**src/rtl/cursor_input.sv**
```systemverilog
// cursor_input: button front end and board cursor for the game controller.
// Synchronises and debounces five raw buttons, generates press and auto-repeat
// events, moves a wrap-around (x, y) cursor, and offers the cursor position as
// a move over a valid/ready handshake when confirm is pressed.
//
// Ports:
//   i_clk, i_rst          clock, synchronous active-high reset
//   i_btn[4:0]            raw buttons: [0]=up [1]=down [2]=left [3]=right [4]=confirm
//   i_enable              human turn; cursor input allowed
//   i_cursor_load         one-cycle cursor overwrite with i_load_x/i_load_y (clamped)
//   o_cur_x, o_cur_y      current cursor
//   o_move_valid          move offer pending; o_move_x/o_move_y hold the offered move
//   i_move_ready          controller accepts the offer
//   o_busy                offer outstanding
module cursor_input #(
  parameter int unsigned BOARD_W         = 15,
  parameter int unsigned BOARD_H         = 15,
  parameter int unsigned COORD_W         = 4,
  parameter int unsigned DEBOUNCE_CYCLES = 500000,
  parameter int unsigned REPEAT_INIT     = 25000000,
  parameter int unsigned REPEAT_RATE     = 5000000
) (
  input  logic               i_clk,
  input  logic               i_rst,
  input  logic [4:0]         i_btn,
  input  logic               i_enable,
  input  logic               i_cursor_load,
  input  logic [COORD_W-1:0] i_load_x,
  input  logic [COORD_W-1:0] i_load_y,
  output logic [COORD_W-1:0] o_cur_x,
  output logic [COORD_W-1:0] o_cur_y,
  output logic               o_move_valid,
  input  logic               i_move_ready,
  output logic [COORD_W-1:0] o_move_x,
  output logic [COORD_W-1:0] o_move_y,
  output logic               o_busy
);

  localparam int unsigned BTN_UP      = 0;
  localparam int unsigned BTN_DOWN    = 1;
  localparam int unsigned BTN_LEFT    = 2;
  localparam int unsigned BTN_RIGHT   = 3;
  localparam int unsigned BTN_CONFIRM = 4;

  localparam int unsigned DB_W   = (DEBOUNCE_CYCLES > 1) ? $clog2(DEBOUNCE_CYCLES) : 1;
  localparam int unsigned HOLD_W = $clog2(REPEAT_INIT + 1);

  localparam logic [DB_W-1:0]    DB_LAST     = DB_W'(DEBOUNCE_CYCLES - 1);
  localparam logic [HOLD_W-1:0]  HOLD_FIRE   = HOLD_W'(REPEAT_INIT);
  // After a repeat fires, restart RATE cycles short of HOLD_FIRE so the next
  // repeat lands exactly REPEAT_RATE cycles later.
  localparam logic [HOLD_W-1:0]  HOLD_RELOAD = HOLD_W'(REPEAT_INIT - REPEAT_RATE + 1);
  localparam logic [COORD_W-1:0] MAX_X       = COORD_W'(BOARD_W - 1);
  localparam logic [COORD_W-1:0] MAX_Y       = COORD_W'(BOARD_H - 1);
  localparam logic [COORD_W-1:0] MID_X       = COORD_W'(BOARD_W / 2);
  localparam logic [COORD_W-1:0] MID_Y       = COORD_W'(BOARD_H / 2);

  typedef enum logic [1:0] {S_IDLE, S_SELECT, S_OFFER} state_e;

  logic [4:0]         r_sync1, r_sync2, r_stable, r_stable_prev;
  logic [DB_W-1:0]    r_db_cnt [5];
  logic [HOLD_W-1:0]  r_hold   [4];
  state_e             r_state;
  logic [COORD_W-1:0] r_cur_x, r_cur_y, r_move_x, r_move_y;

  logic [4:0]         w_stable_nxt;
  logic [DB_W-1:0]    w_db_cnt_nxt [5];
  logic [HOLD_W-1:0]  w_hold_nxt   [4];
  logic [3:0]         w_rep;
  logic [4:0]         w_press;
  logic [3:0]         w_dir_ev;
  state_e             w_state_nxt;
  logic [COORD_W-1:0] w_cur_x_nxt, w_cur_y_nxt, w_move_x_nxt, w_move_y_nxt;
  logic [COORD_W-1:0] w_step_x, w_step_y, w_clamp_x, w_clamp_y;

  // Debounce: stable level follows the synced level only after it has differed
  // for DEBOUNCE_CYCLES consecutive cycles.
  always_comb begin
    for (int i = 0; i < 5; i++) begin
      w_stable_nxt[i] = r_stable[i];
      w_db_cnt_nxt[i] = '0;
      if (r_sync2[i] != r_stable[i]) begin
        if (r_db_cnt[i] == DB_LAST) begin
          w_stable_nxt[i] = r_sync2[i];
        end else begin
          w_db_cnt_nxt[i] = r_db_cnt[i] + DB_W'(1);
        end
      end
    end
  end

  assign w_press = r_stable & ~r_stable_prev;

  // Auto-repeat on direction buttons; hold count is 0 in the press cycle.
  always_comb begin
    for (int i = 0; i < 4; i++) begin
      w_rep[i]      = 1'b0;
      w_hold_nxt[i] = '0;
      if (r_stable[i]) begin
        if (r_hold[i] == HOLD_FIRE) begin
          w_rep[i]      = 1'b1;
          w_hold_nxt[i] = HOLD_RELOAD;
        end else begin
          w_hold_nxt[i] = r_hold[i] + HOLD_W'(1);
        end
      end
    end
  end

  assign w_dir_ev = w_press[3:0] | w_rep;

  // Cursor step with wrap-around; opposing directions cancel.
  always_comb begin
    w_step_x = r_cur_x;
    w_step_y = r_cur_y;
    if (w_dir_ev[BTN_RIGHT] && !w_dir_ev[BTN_LEFT]) begin
      w_step_x = (r_cur_x == MAX_X) ? '0 : r_cur_x + COORD_W'(1);
    end else if (w_dir_ev[BTN_LEFT] && !w_dir_ev[BTN_RIGHT]) begin
      w_step_x = (r_cur_x == '0) ? MAX_X : r_cur_x - COORD_W'(1);
    end
    if (w_dir_ev[BTN_DOWN] && !w_dir_ev[BTN_UP]) begin
      w_step_y = (r_cur_y == MAX_Y) ? '0 : r_cur_y + COORD_W'(1);
    end else if (w_dir_ev[BTN_UP] && !w_dir_ev[BTN_DOWN]) begin
      w_step_y = (r_cur_y == '0) ? MAX_Y : r_cur_y - COORD_W'(1);
    end
  end

  assign w_clamp_x = (i_load_x > MAX_X) ? MAX_X : i_load_x;
  assign w_clamp_y = (i_load_y > MAX_Y) ? MAX_Y : i_load_y;

  always_comb begin
    w_state_nxt  = r_state;
    w_cur_x_nxt  = r_cur_x;
    w_cur_y_nxt  = r_cur_y;
    w_move_x_nxt = r_move_x;
    w_move_y_nxt = r_move_y;
    unique case (r_state)
      S_IDLE: begin
        if (i_cursor_load) begin
          w_cur_x_nxt = w_clamp_x;
          w_cur_y_nxt = w_clamp_y;
        end
        if (i_enable) w_state_nxt = S_SELECT;
      end
      S_SELECT: begin
        if (i_cursor_load) begin
          w_cur_x_nxt = w_clamp_x;
          w_cur_y_nxt = w_clamp_y;
        end else begin
          w_cur_x_nxt = w_step_x;
          w_cur_y_nxt = w_step_y;
        end
        // Losing the turn wins over a simultaneous confirm.
        if (!i_enable) begin
          w_state_nxt = S_IDLE;
        end else if (w_press[BTN_CONFIRM]) begin
          w_move_x_nxt = r_cur_x;
          w_move_y_nxt = r_cur_y;
          w_state_nxt  = S_OFFER;
        end
      end
      S_OFFER: begin
        if (i_move_ready) begin
          w_state_nxt = i_enable ? S_SELECT : S_IDLE;
        end else if (!i_enable) begin
          w_state_nxt = S_IDLE;
        end
      end
      default: w_state_nxt = S_IDLE;
    endcase
  end

  always_ff @(posedge i_clk) begin
    if (i_rst) begin
      r_sync1       <= '0;
      r_sync2       <= '0;
      r_stable      <= '0;
      r_stable_prev <= '0;
      for (int i = 0; i < 5; i++) r_db_cnt[i] <= '0;
      for (int i = 0; i < 4; i++) r_hold[i] <= '0;
      r_state       <= S_IDLE;
      r_cur_x       <= MID_X;
      r_cur_y       <= MID_Y;
      r_move_x      <= '0;
      r_move_y      <= '0;
    end else begin
      r_sync1       <= i_btn;
      r_sync2       <= r_sync1;
      r_stable      <= w_stable_nxt;
      r_stable_prev <= r_stable;
      for (int i = 0; i < 5; i++) r_db_cnt[i] <= w_db_cnt_nxt[i];
      for (int i = 0; i < 4; i++) r_hold[i] <= w_hold_nxt[i];
      r_state       <= w_state_nxt;
      r_cur_x       <= w_cur_x_nxt;
      r_cur_y       <= w_cur_y_nxt;
      r_move_x      <= w_move_x_nxt;
      r_move_y      <= w_move_y_nxt;
    end
  end

  assign o_cur_x      = r_cur_x;
  assign o_cur_y      = r_cur_y;
  assign o_move_x     = r_move_x;
  assign o_move_y     = r_move_y;
  assign o_move_valid = (r_state == S_OFFER);
  assign o_busy       = (r_state == S_OFFER);

endmodule
```
**config.mk**
```make
export PLATFORM = ihp-sg13g2
export DESIGN_NAME = cursor_input
export DESIGN_NICKNAME = d
export VERILOG_FILES = /design/src/rtl/cursor_input.sv
export SDC_FILE = /design/constraint.sdc
export NUM_CORES = 1
export LEC_CHECK = 0
export ABC_AREA = 1
export BUFFER_PORTS_ARGS = -buffer_cell sg13g2_buf_2
export CAP_MARGIN = 20
export CORE_MARGIN = 18
export CORE_UTILIZATION = 40
export DETAILED_ROUTE_END_ITERATION = 8
export PLACE_DENSITY_LB_ADDON = 0.3
export SYNTH_ARGS = -nofsm -noshare
export SYNTH_HDL_FRONTEND = slang
export SYNTH_SLANG_ARGS = --single-unit
```
**constraint.sdc**
```tcl
create_clock -name i_clk -period 3.08 [get_ports i_clk]
set_input_delay 0.462 -clock i_clk [delete_from_list [all_inputs] [get_ports i_clk]]
set_output_delay 0.462 -clock i_clk [all_outputs]
set_load 0.005 [all_outputs]
```
==> results of run 1 <==
[final timing paths]
path | slack, ns | cells past startpoint | endpoint | start
min | 0.26 | 1 | r_sync2[3] | r_sync1[3]
max | 1.07 | 14 | r_hold[3][24] | r_hold[3][0]
min reg2reg | 0.26 | 1 | r_sync2[3] | r_sync1[3]
max reg2reg | 1.07 | 14 | r_hold[3][24] | r_hold[3][0]
[synth_stat cells]
| cell | number | area (sq um) |
|---|---|---|
| nor2b_1 | 27 | 244.9 |
| and2_1 | 7 | 63.50 |
| nand2_2 | 25 | 272.2 |
| nand2b_1 | 4 | 36.29 |
| nand2_1 | 97 | 704.0 |
| tiehi | 1 | 7.258 |
| xor2_1 | 5 | 72.58 |
| and4_1 | 1 | 14.52 |
| buf_1 | 28 | 203.2 |
| dfrbpq_1 | 233 | 11410 |
| nor2_2 | 14 | 152.4 |
| a21o_1 | 3 | 38.10 |
| nor2b_2 | 27 | 342.9 |
| o21ai_1 | 40 | 362.9 |
| nand3b_1 | 7 | 88.91 |
| nor4_2 | 1 | 21.77 |
| nand3_1 | 31 | 281.2 |
| a21oi_2 | 1 | 14.52 |
| and3_1 | 4 | 50.80 |
| nor3_1 | 176 | 1597 |
| nor3_2 | 17 | 277.6 |
| xnor2_1 | 16 | 232.2 |
| or3_1 | 1 | 12.70 |
| nor2_1 | 218 | 1582 |
| nor4_1 | 21 | 228.6 |
| inv_1 | 189 | 1029 |
| nand4_1 | 23 | 250.4 |
| a21oi_1 | 52 | 471.7 |
| inv_2 | 1 | 7.258 |
| or2_1 | 1 | 9.072 |
[layer usage]
metal / track usage [%] / vias to the layer above / wire length [um]
Metal1: - / 4683 / -
Metal5: 0 / - / 0
Metal2: 14.61 / 3435 / 15900
Metal3: 8.843 / 82 / 12020
Metal4: 0 / 0 / 377
[flip-flops by register name, indices dropped and copies added, names as in the netlist, 5 cells and up]
register       count
r_db_cnt          95
r_hold           100
r_stable           5
r_stable_prev      5
r_sync1            5
r_sync2            5
[final cells by class]
type	instances	area (sq um)
flip-flops and latches	233	11410
clock buffers	42	1709
inverters	190	1036
tie cells	233	1691
fillers	2931	26070
multi-input cells	819	7423
clock inverters	1	5.443
repair buffers	65	535.2
[logic make-up (layout without fill, tap and decap cells)]
| kind of cell | after synthesis | after routing | share of synthesized area, % |
|---|---|---|---|
| simple gates | 702 | 702 | 31.02 |
| flops | 233 | 233 | 56.83 |
| other cells | 1 | 233 | 0.03614 |
| xor+xnor | 21 | 21 | 1.518 |
| compound gates | 96 | 96 | 4.418 |
| buf+inv | 218 | 298 | 6.170 |
[placed cells by master, fill, tap and decap left out, types with 3 or more instances in the layout]
| cell type | n |
|---|---|
| buf_2 | 35 |
| nand2_1 | 97 |
| nand3b_1 | 7 |
| inv_1 | 190 |
| and2_1 | 7 |
| nor4_1 | 21 |
| nand2b_1 | 4 |
| a21oi_1 | 52 |
| buf_8 | 9 |
| xor2_1 | 5 |
| tiehi | 233 |
| nor2b_2 | 27 |
| nor2_1 | 218 |
| dfrbpq_1 | 233 |
| nand4_1 | 23 |
| buf_16 | 33 |
| nand2_2 | 25 |
| a21o_1 | 3 |
| nand3_1 | 31 |
| nor2_2 | 14 |
| and3_1 | 4 |
| xnor2_1 | 16 |
| nor3_2 | 17 |
| nor3_1 | 176 |
| nor2b_1 | 27 |
| o21ai_1 | 40 |
| buf_1 | 30 |
[report_power, final]
| group | internal (mW) | switching, mW |
|---|---|---|
| combinational | 0.0536 | 0.108 |
| clock | 1.77 | 0.879 |
| sequential | 4.13 | 0.0248 |
[per-stage QoR]
| step | instance area, sq um | power (mW) | worst slack [ns] |
|---|---|---|---|
| floorplan | 21770 | 4.291 | 1.377 |
| global placement | 22100 | 4.349 | 1.152 |
| detailed placement | 22100 | 4.351 | 1.080 |
| CTS | 23810 | 7.028 | 1.076 |
| global route | 23810 | 7.161 | 0.7650 |
| finish | 23810 | 6.969 | 1.066 |
==> impl_metrics.ini, run 1 <==
[sta]
timing.fmax_ghz = 0.4964
finalSetupTns_ns = 0
hold_viol = 0
fin_crit_ns = 2.014
setup_violations = 0
slew_headroom_pct = 82.51
rsz0062_at_grt = no
period_share_pct = 65.40
fin_skew_ns = 0.007275
maxSlewViolCount = 0
tightest_slew_ns = 0.4387
whs_ns = 0.2576
drv_fanout = 0

[synthesis]
synth_seq_cells = 233
yosysWarningCount = 2
syn_area_sq_um = 20080
syn_avg_cell_area_sq_um = 15.80
yosysSeqAreaShare_pct = 56.83
syn_inst = 1271
synth_cell_type_count = 30

[die]
die_x_um = 260.1
tap_cells = 0
die_h_um = 260.1
core_area_sq_um = 49890
rows = 59
pin_count = 36
initial_utilization_pct = 40.26
dieArea_sq_um = 67640

[worst_setup_path]
critPathLaunchType = flop
crit_path_end_kind = flop
path_cells = nand2_1, nor3_2, nand2_2, nor3_2, nand2_2, nor2_2, nand2_1, nor2_1, nand3_1, nor2b_1, nand4_1, nor3_1, nand3b_1, a21oi_1
arrival_ns = 2.18
critPathKind = reg2reg
cp_max_fo = 5
cpMaxStageDelayCell = nor3_1
crit_buf_inv = 0
critPathTopFamily = simple AND/OR/NAND/NOR gates
critPathMaxStageDelay_ns = 0.24
crit_required_ns = 3.24

[placement]
io_buffers = 35
dp_hpwl_mm = 21.44
routabilityCongestion = 0.4622
place_inst = 1540

[global_route]
grt_first_pass_wirelength_mm = 48.51
grt_max_degree = 9
grt_util_all_layers_pct = 5.709
gr-total-overflow = 0
grt_pass1_vias = 8417
antenna_found_initial = 0

[clock_tree]
clkLatencyLatePin_ns = 0.29
root_buffer = buf_8
cts_tree = done
htreeDepth = 3
post-cts-setup-buffers = 0
clkTransAtPathRegs_ns = 0.03
numCtsBuffers = 39
cts_hold_buf = 0
cts.sinks = 233
cts_resized = 0
clockBufferDepth = 3

[final_layout]
final_cells = 1583
num_antenna_cells = 0
fin_nets = 1599
drive_above_1_share_pct = 10.30
fin_util_pct = 47.74
areaGrowthSynthToFinish_pct = 18.57

[run]
maxCapViolations = 0

[pwr]
powerDensity_nw_per_um2 = 292.7
ir_worst_vdd_uv = 7475
p_leak_nw = 1723

[drt]
vias_per_cell = 5.180
dr.pass1.iters = 4
drcViolationCount = 0
post_drt_wl_per_cell_um = 17.87
drtIter0Drc = 261
drt_wl_total_mm = 28.29
ant_nets = 0
vias = 8200

[min_path]
hp-class = reg2reg

[status]
outcome = complete, no violations
Power figures use the tool's default switching activity.
==> run 2: changes to the inputs <==
--- a/config.mk
+++ b/config.mk
@@ -5,7 +5,7 @@
 export SDC_FILE = /design/constraint.sdc
 export NUM_CORES = 1
 export LEC_CHECK = 0
-export ABC_AREA = 1
+export ABC_AREA = 0
 export BUFFER_PORTS_ARGS = -buffer_cell sg13g2_buf_2
 export CAP_MARGIN = 20
 export CORE_MARGIN = 18
==> constraint.sdc (replaced) <==
create_clock -name i_clk -period 2 [get_ports i_clk]
set_input_delay 0.3 -clock i_clk [delete_from_list [all_inputs] [get_ports i_clk]]
set_output_delay 0.3 -clock i_clk [all_outputs]
set_load 0.005 [all_outputs]
==> impl_metrics.ini, run 2 <==
[clock_tree]
numCtsBuffers = 39
htreeDepth = 3
clkTransAtPathRegs_ns = 0.03
cts.sinks = 233
cts_tree = done
root_buffer = buf_8
clockBufferDepth = 3
clkLatencyLatePin_ns = 0.29

[global_route]
gr-total-overflow = 0
antenna_found_initial = 0
grt_max_degree = 9
grt_pass1_vias = 8131
grtUsagemetal3_pct = 8.386
metal4_usage_pct = 0
grt_first_pass_wirelength_mm = 48.42
busiest_layer = Metal2
grt_util_all_layers_pct = 5.570
grtUsagemetal2_pct = 14.50

[die]
pin_count = 36
tap_cells = 0
die_h_um = 265.7
dieArea_sq_um = 70580
core_area_sq_um = 51930
initial_utilization_pct = 40.63
die_x_um = 265.7
rows = 60

[placement]
place_inst = 1472
dp_hpwl_mm = 21.49
routabilityCongestion = 0.4424
place_ws_ns = 0.1767
io_buffers = 35

[final_layout]
reg_top3 = r_hold (100), r_db_cnt (95)
num_antenna_cells = 0
most-common-layout-cells = 233 x dfrbpq_1, 233 x tiehi, 227 x nor2_1
top_register = r_hold
final_cells = 1516
largest_reg_flops = 100
drive_above_1_share_pct = 5.805
n_fill_cell = 2995
areaGrowthSynthToFinish_pct = 16.48
fin_nets = 1532

[drt]
vias_per_cell = 5.280
vias = 8004
dr.pass1.iters = 4
drt_wl_total_mm = 29.05
drcViolationCount = 0
ant_nets = 0
post_drt_wl_per_cell_um = 19.16
drtIter0Drc = 362

[sta]
finalSetupTns_ns = 0
drv_fanout = 0
rsz0062_at_grt = no
timing.fmax_ghz = 0.5473
setup_violations = 0
tightest_slew_ns = 0.5299
fin_ws_ns = 0.1728
fin_skew_ns = 0.004168
fin_crit_ns = 1.827
maxSlewViolCount = 0
slew_headroom_pct = 78.87
period_share_pct = 91.36
hold_viol = 0

[synthesis]
yosysWarningCount = 2
yosysSeqAreaShare_pct = 54.10
syn_avg_cell_area_sq_um = 17.19
synth_seq_cells = 233
syn_area_sq_um = 21100
synth_cell_type_count = 32
yosys-top-cells-count = 233 x dfrbpq_1, 227 x nor2_1, 102 x xnor2_1
yosysMostFrequentCell = dfrbpq_1
synthTopCellsByArea = dfrbpq_1 54%, nor2_1 7.8%, xnor2_1 7.0%
synth.largest_area_cell = dfrbpq_1
syn_inst = 1227
synth.top_cell.area_share_pct = 54.10
synth_ff_type = dfrbpq_1

[worst_setup_path]
critPathKind = reg2reg
arrival_ns = 1.99
critPathMaxStageDelay_ns = 0.26
cp_max_fo = 7
critPathLaunchType = flop
crit_required_ns = 2.17
path_cells = and4_1, and4_1, nand4_1, nor3_1, and3_1, nand4_1, xor2_1, nor2_1
cpMaxStageDelayCell = and3_1
crit_path_end_kind = flop

[pwr]
fin_total_pwr_mw = 10.60
p_leak_nw = 1816
ir_worst_vdd_uv = 11390
powerDensity_nw_per_um2 = 431.3

[min_path]
hp-class = in2reg

[run]
maxCapViolations = 0

[status]
outcome = complete, no violations
-- run 2: critical path, delay by kind of cell (launching register included) --
kind | cells | cell delay (ns)
and+or+nand+nor | 7 | 1.35
DFF | 1 | 0.23
xor gates and xnor gates | 1 | 0.13
-- run 2: timing repair --
action | in CTS | in global routing
setup buffers | 0 | 1
endpoints found under the hold margin | 0 | 0
hold buffers | 0 | 0
gates resized for setup | 0 | 1
setup endpoints to repair | 0 | 2
-- run 2: path summary, 6_finish.rpt --
path / start / to / slack [ns] / cells after the start
worst max register to register: r_hold[2][1] / r_hold[2][24] / 0.17 / 8
worst max-delay path: r_hold[2][1] / r_hold[2][24] / 0.17 / 8
worst min-delay path: i_btn[1] / r_sync1[1] / 0.16 / 2
worst min register to register: r_sync1[2] / r_sync2[2] / 0.26 / 1
-- run 2: per-layer routing --
| metal | up-vias | wire (um) |
|---|---|---|
| Metal1 | 4547 | - |
| Metal2 | 3386 | 16840 |
| Metal3 | 71 | 11750 |
| Metal4 | 0 | 462 |
| Metal5 | - | 0 |
-- run 2: layout make-up --
type                       count  area [sq um]  share of cell area [%]
sequential                   233         11410                   46.45
timing repair buffer          89         716.7                   2.916
multi-input combinational    856          8700                   35.40
clock buffer                  42          1709                   6.955
inverter                      62         337.5                   1.373
clock inverter                 1         5.443                 0.02215
tie                          233          1691                   6.881
-- run 2: logic make-up (layout without fill, tap and decap cells) --
kind of cell / count (synthesis) / after routing / synth area share (%)
simple gates: 596 / 596 / 24.79
flops: 233 / 233 / 54.10
xor+xnor: 190 / 190 / 13.07
buf+inv: 137 / 194 / 4.678
compound gates: 67 / 67 / 3.061
mux: 3 / 3 / 0.2580
other cells: 1 / 233 / 0.03440
-- run 2: through the flow --
step / cell area, sq um / hold WS, ns / util (%)
3_3_place_gp: 22840 / 0.2480 / 43.98
5_1_grt: 24570 / 0.1185 / 47.32
4_1_cts: 24550 / 0.1313 / 47.29
6_report: 24570 / 0.1626 / 47.32
3_5_place_dp: 22840 / 0.2520 / 43.98
2_1_floorplan: 22780 / 0.2464 / -
-- run 2: report_power, final --
group / internal [mW] / total (mW) / switching (mW)
clock: 2.72 / 4.09 / 1.36
sequential: 6.33 / 6.35 / 0.0170
combinational: 0.0508 / 0.168 / 0.117
total: 9.10 / 10.6 / 1.50
==> run 3: changes to the inputs <==
--- a/config.mk
+++ b/config.mk
@@ -15,3 +15,4 @@
 export SYNTH_ARGS = -nofsm -noshare
 export SYNTH_HDL_FRONTEND = slang
 export SYNTH_SLANG_ARGS = --single-unit
+export TNS_END_PERCENT = 1
==> constraint.sdc (replaced) <==
create_clock -name i_clk -period 1.8 [get_ports i_clk]
set_input_delay 0.27 -clock i_clk [delete_from_list [all_inputs] [get_ports i_clk]]
set_output_delay 0.27 -clock i_clk [all_outputs]
set_load 0.005 [all_outputs]
==> impl_metrics.ini, run 3 (synthesis gave the netlist of run 2 again) <==
[status]
outcome = complete, no violations

[clock_tree]
clockBufferDepth = 3
root_buffer = buf_8
cts_tree = done
clkLatencyLatePin_ns = 0.29
cts_hold_buf = 0
clkTransAtPathRegs_ns = 0.03
cts.sinks = 233
htreeDepth = 3
numCtsBuffers = 39

[worst_setup_path]
critPathMaxStageDelay_ns = 0.21
crit_required_ns = 1.96
critPathLaunchType = flop
cpMaxStageDelayCell = dfrbpq_1
path_cells = nand2b_1, nor4_2, nand4_1, buf_1, and2_1, xor2_1, o21ai_1, buf_1, or3_1, o21ai_1
critPathKind = reg2reg
crit_path_end_kind = flop
cp_max_fo = 6
arrival_ns = 1.80

[sta]
fin_ws_ns = 0.1609
slew_headroom_pct = 83.04
period_share_pct = 91.06
setup_violations = 0
maxSlewViolCount = 0
fin_crit_ns = 1.639
drv_fanout = 0
finalSetupTns_ns = 0
tightest_slew_ns = 0.4251
rsz0062_at_grt = yes
timing.fmax_ghz = 0.6101
fin_skew_ns = 0.008036
hold_viol = 0

[final_layout]
fin_nets = 1553
drive_above_1_share_pct = 5.986
most-common-layout-cells = 233 x dfrbpq_1, 233 x tiehi, 227 x nor2_1
areaGrowthSynthToFinish_pct = 17.37
largest_reg_flops = 100
num_antenna_cells = 0
top_register = r_hold
fin_util_pct = 47.69
reg_top3 = r_hold (100), r_db_cnt (95)
finalInstanceArea_sq_um = 24760

[placement]
io_buffers = 35
routabilityCongestion = 0.4415
place_ws_ns = 0.1205
placed_cell_area_sq_um = 22990
dp_hpwl_mm = 22.15

[die]
die_h_um = 265.7
dieArea_sq_um = 70580
initial_utilization_pct = 40.63
core_area_sq_um = 51930
rows = 60
tap_cells = 0
die_x_um = 265.7
pin_count = 36

[drt]
dr.pass1.iters = 4
vias = 8145
ant_nets = 0
drcViolationCount = 0
vias_per_cell = 5.299
drtIter0Drc = 297
drt_wl_total_mm = 29.55
post_drt_wl_per_cell_um = 19.23

[pwr]
p_clk_share_pct = 38.6
power.internal_mw = 10.11
ir_worst_vdd_uv = 7220
combPwrFrac_pct = 1.6
fin_total_pwr_mw = 11.78
powerDensity_nw_per_um2 = 475.8
p_leak_nw = 1799
p_seq_share_pct = 59.8
switching_share_pct = 14.14
p_switching_mw = 1.667

[min_path]
hp-class = in2reg

[global_route]
grt_max_degree = 9
grt_util_all_layers_pct = 5.693
gr-total-overflow = 0
grt_first_pass_wirelength_mm = 49.54
antenna_found_initial = 0
grt_pass1_vias = 8452

[run]
maxCapViolations = 0
[run 3: cell types whose count changed in the layout (fill, tap and decap cells not counted)]
| cell | before | now |
|---|---|---|
| nor4_2 | 4 | 6 |
| buf_1 | 50 | 71 |
| nor4_1 | 31 | 29 |
| nor3_2 | 3 | 5 |
| nor3_1 | 23 | 21 |
[run 3: final cells by class]
cell class | instances | area (sq um)
fill | 3029 | 27170
tie | 233 | 1691
timing repair buffer | 110 | 869.1
inverter | 62 | 337.5
multi-input combinational | 856 | 8736
clock buffer | 42 | 1709
clock inverter | 1 | 5.443
sequential | 233 | 11410
[run 3: stage by stage]
stage,std cells,hold WS (ns)
finish,1537,0.1286
global route,1537,0.09115
detailed placement,1493,0.2499
global placement,1493,0.2494
floorplan,1459,0.2464
CTS,1536,0.1042
[run 3: critical path: cells and delay by family, from the launching register on]
kind / cells / cell delay, ns
and+or+nand+nor: 5 / 0.73
buffers and inverters: 2 / 0.24
DFF: 1 / 0.21
AOI/OAI and AO/OA: 2 / 0.19
xor gates and xnor gates: 1 / 0.14
[run 3: final timing paths]
path / endpoint / slack [ns] / cells after the start / startpoint
min reg2reg: r_sync2[3] / 0.26 / 1 / r_sync1[3]
max: o_cur_y[3] / 0.16 / 10 / r_hold[1][7]
max reg2reg: o_cur_y[3] / 0.16 / 10 / r_hold[1][7]
min: r_sync1[4] / 0.13 / 2 / i_btn[4]
[run 3: what timing repair did]
action	CTS	global route
setup buffers	0	1
gates resized for setup	0	6
endpoints found under the setup margin	0	12
[run 3: routing by layer]
metal	wire length [um]	part of all wire, %	vias up	GRT usage [%]
Metal4	181	0.61	0	0
Metal1	-	-	4596	-
Metal5	0	0	-	0
Metal3	11950	40	53	8.595
Metal2	17420	59	3496	14.80
[run 3: power groups by stage]
stage | Clock [mW] | Combinational (mW) | Sequential, mW
after floorplan | 0 | 0.133 | 7.10
after global placement | 0 | 0.183 | 7.10
after detailed placement | 0 | 0.184 | 7.11
after CTS | 4.64 | 0.185 | 7.05
after global routing | 4.83 | 0.220 | 7.05
final | 4.55 | 0.189 | 7.05
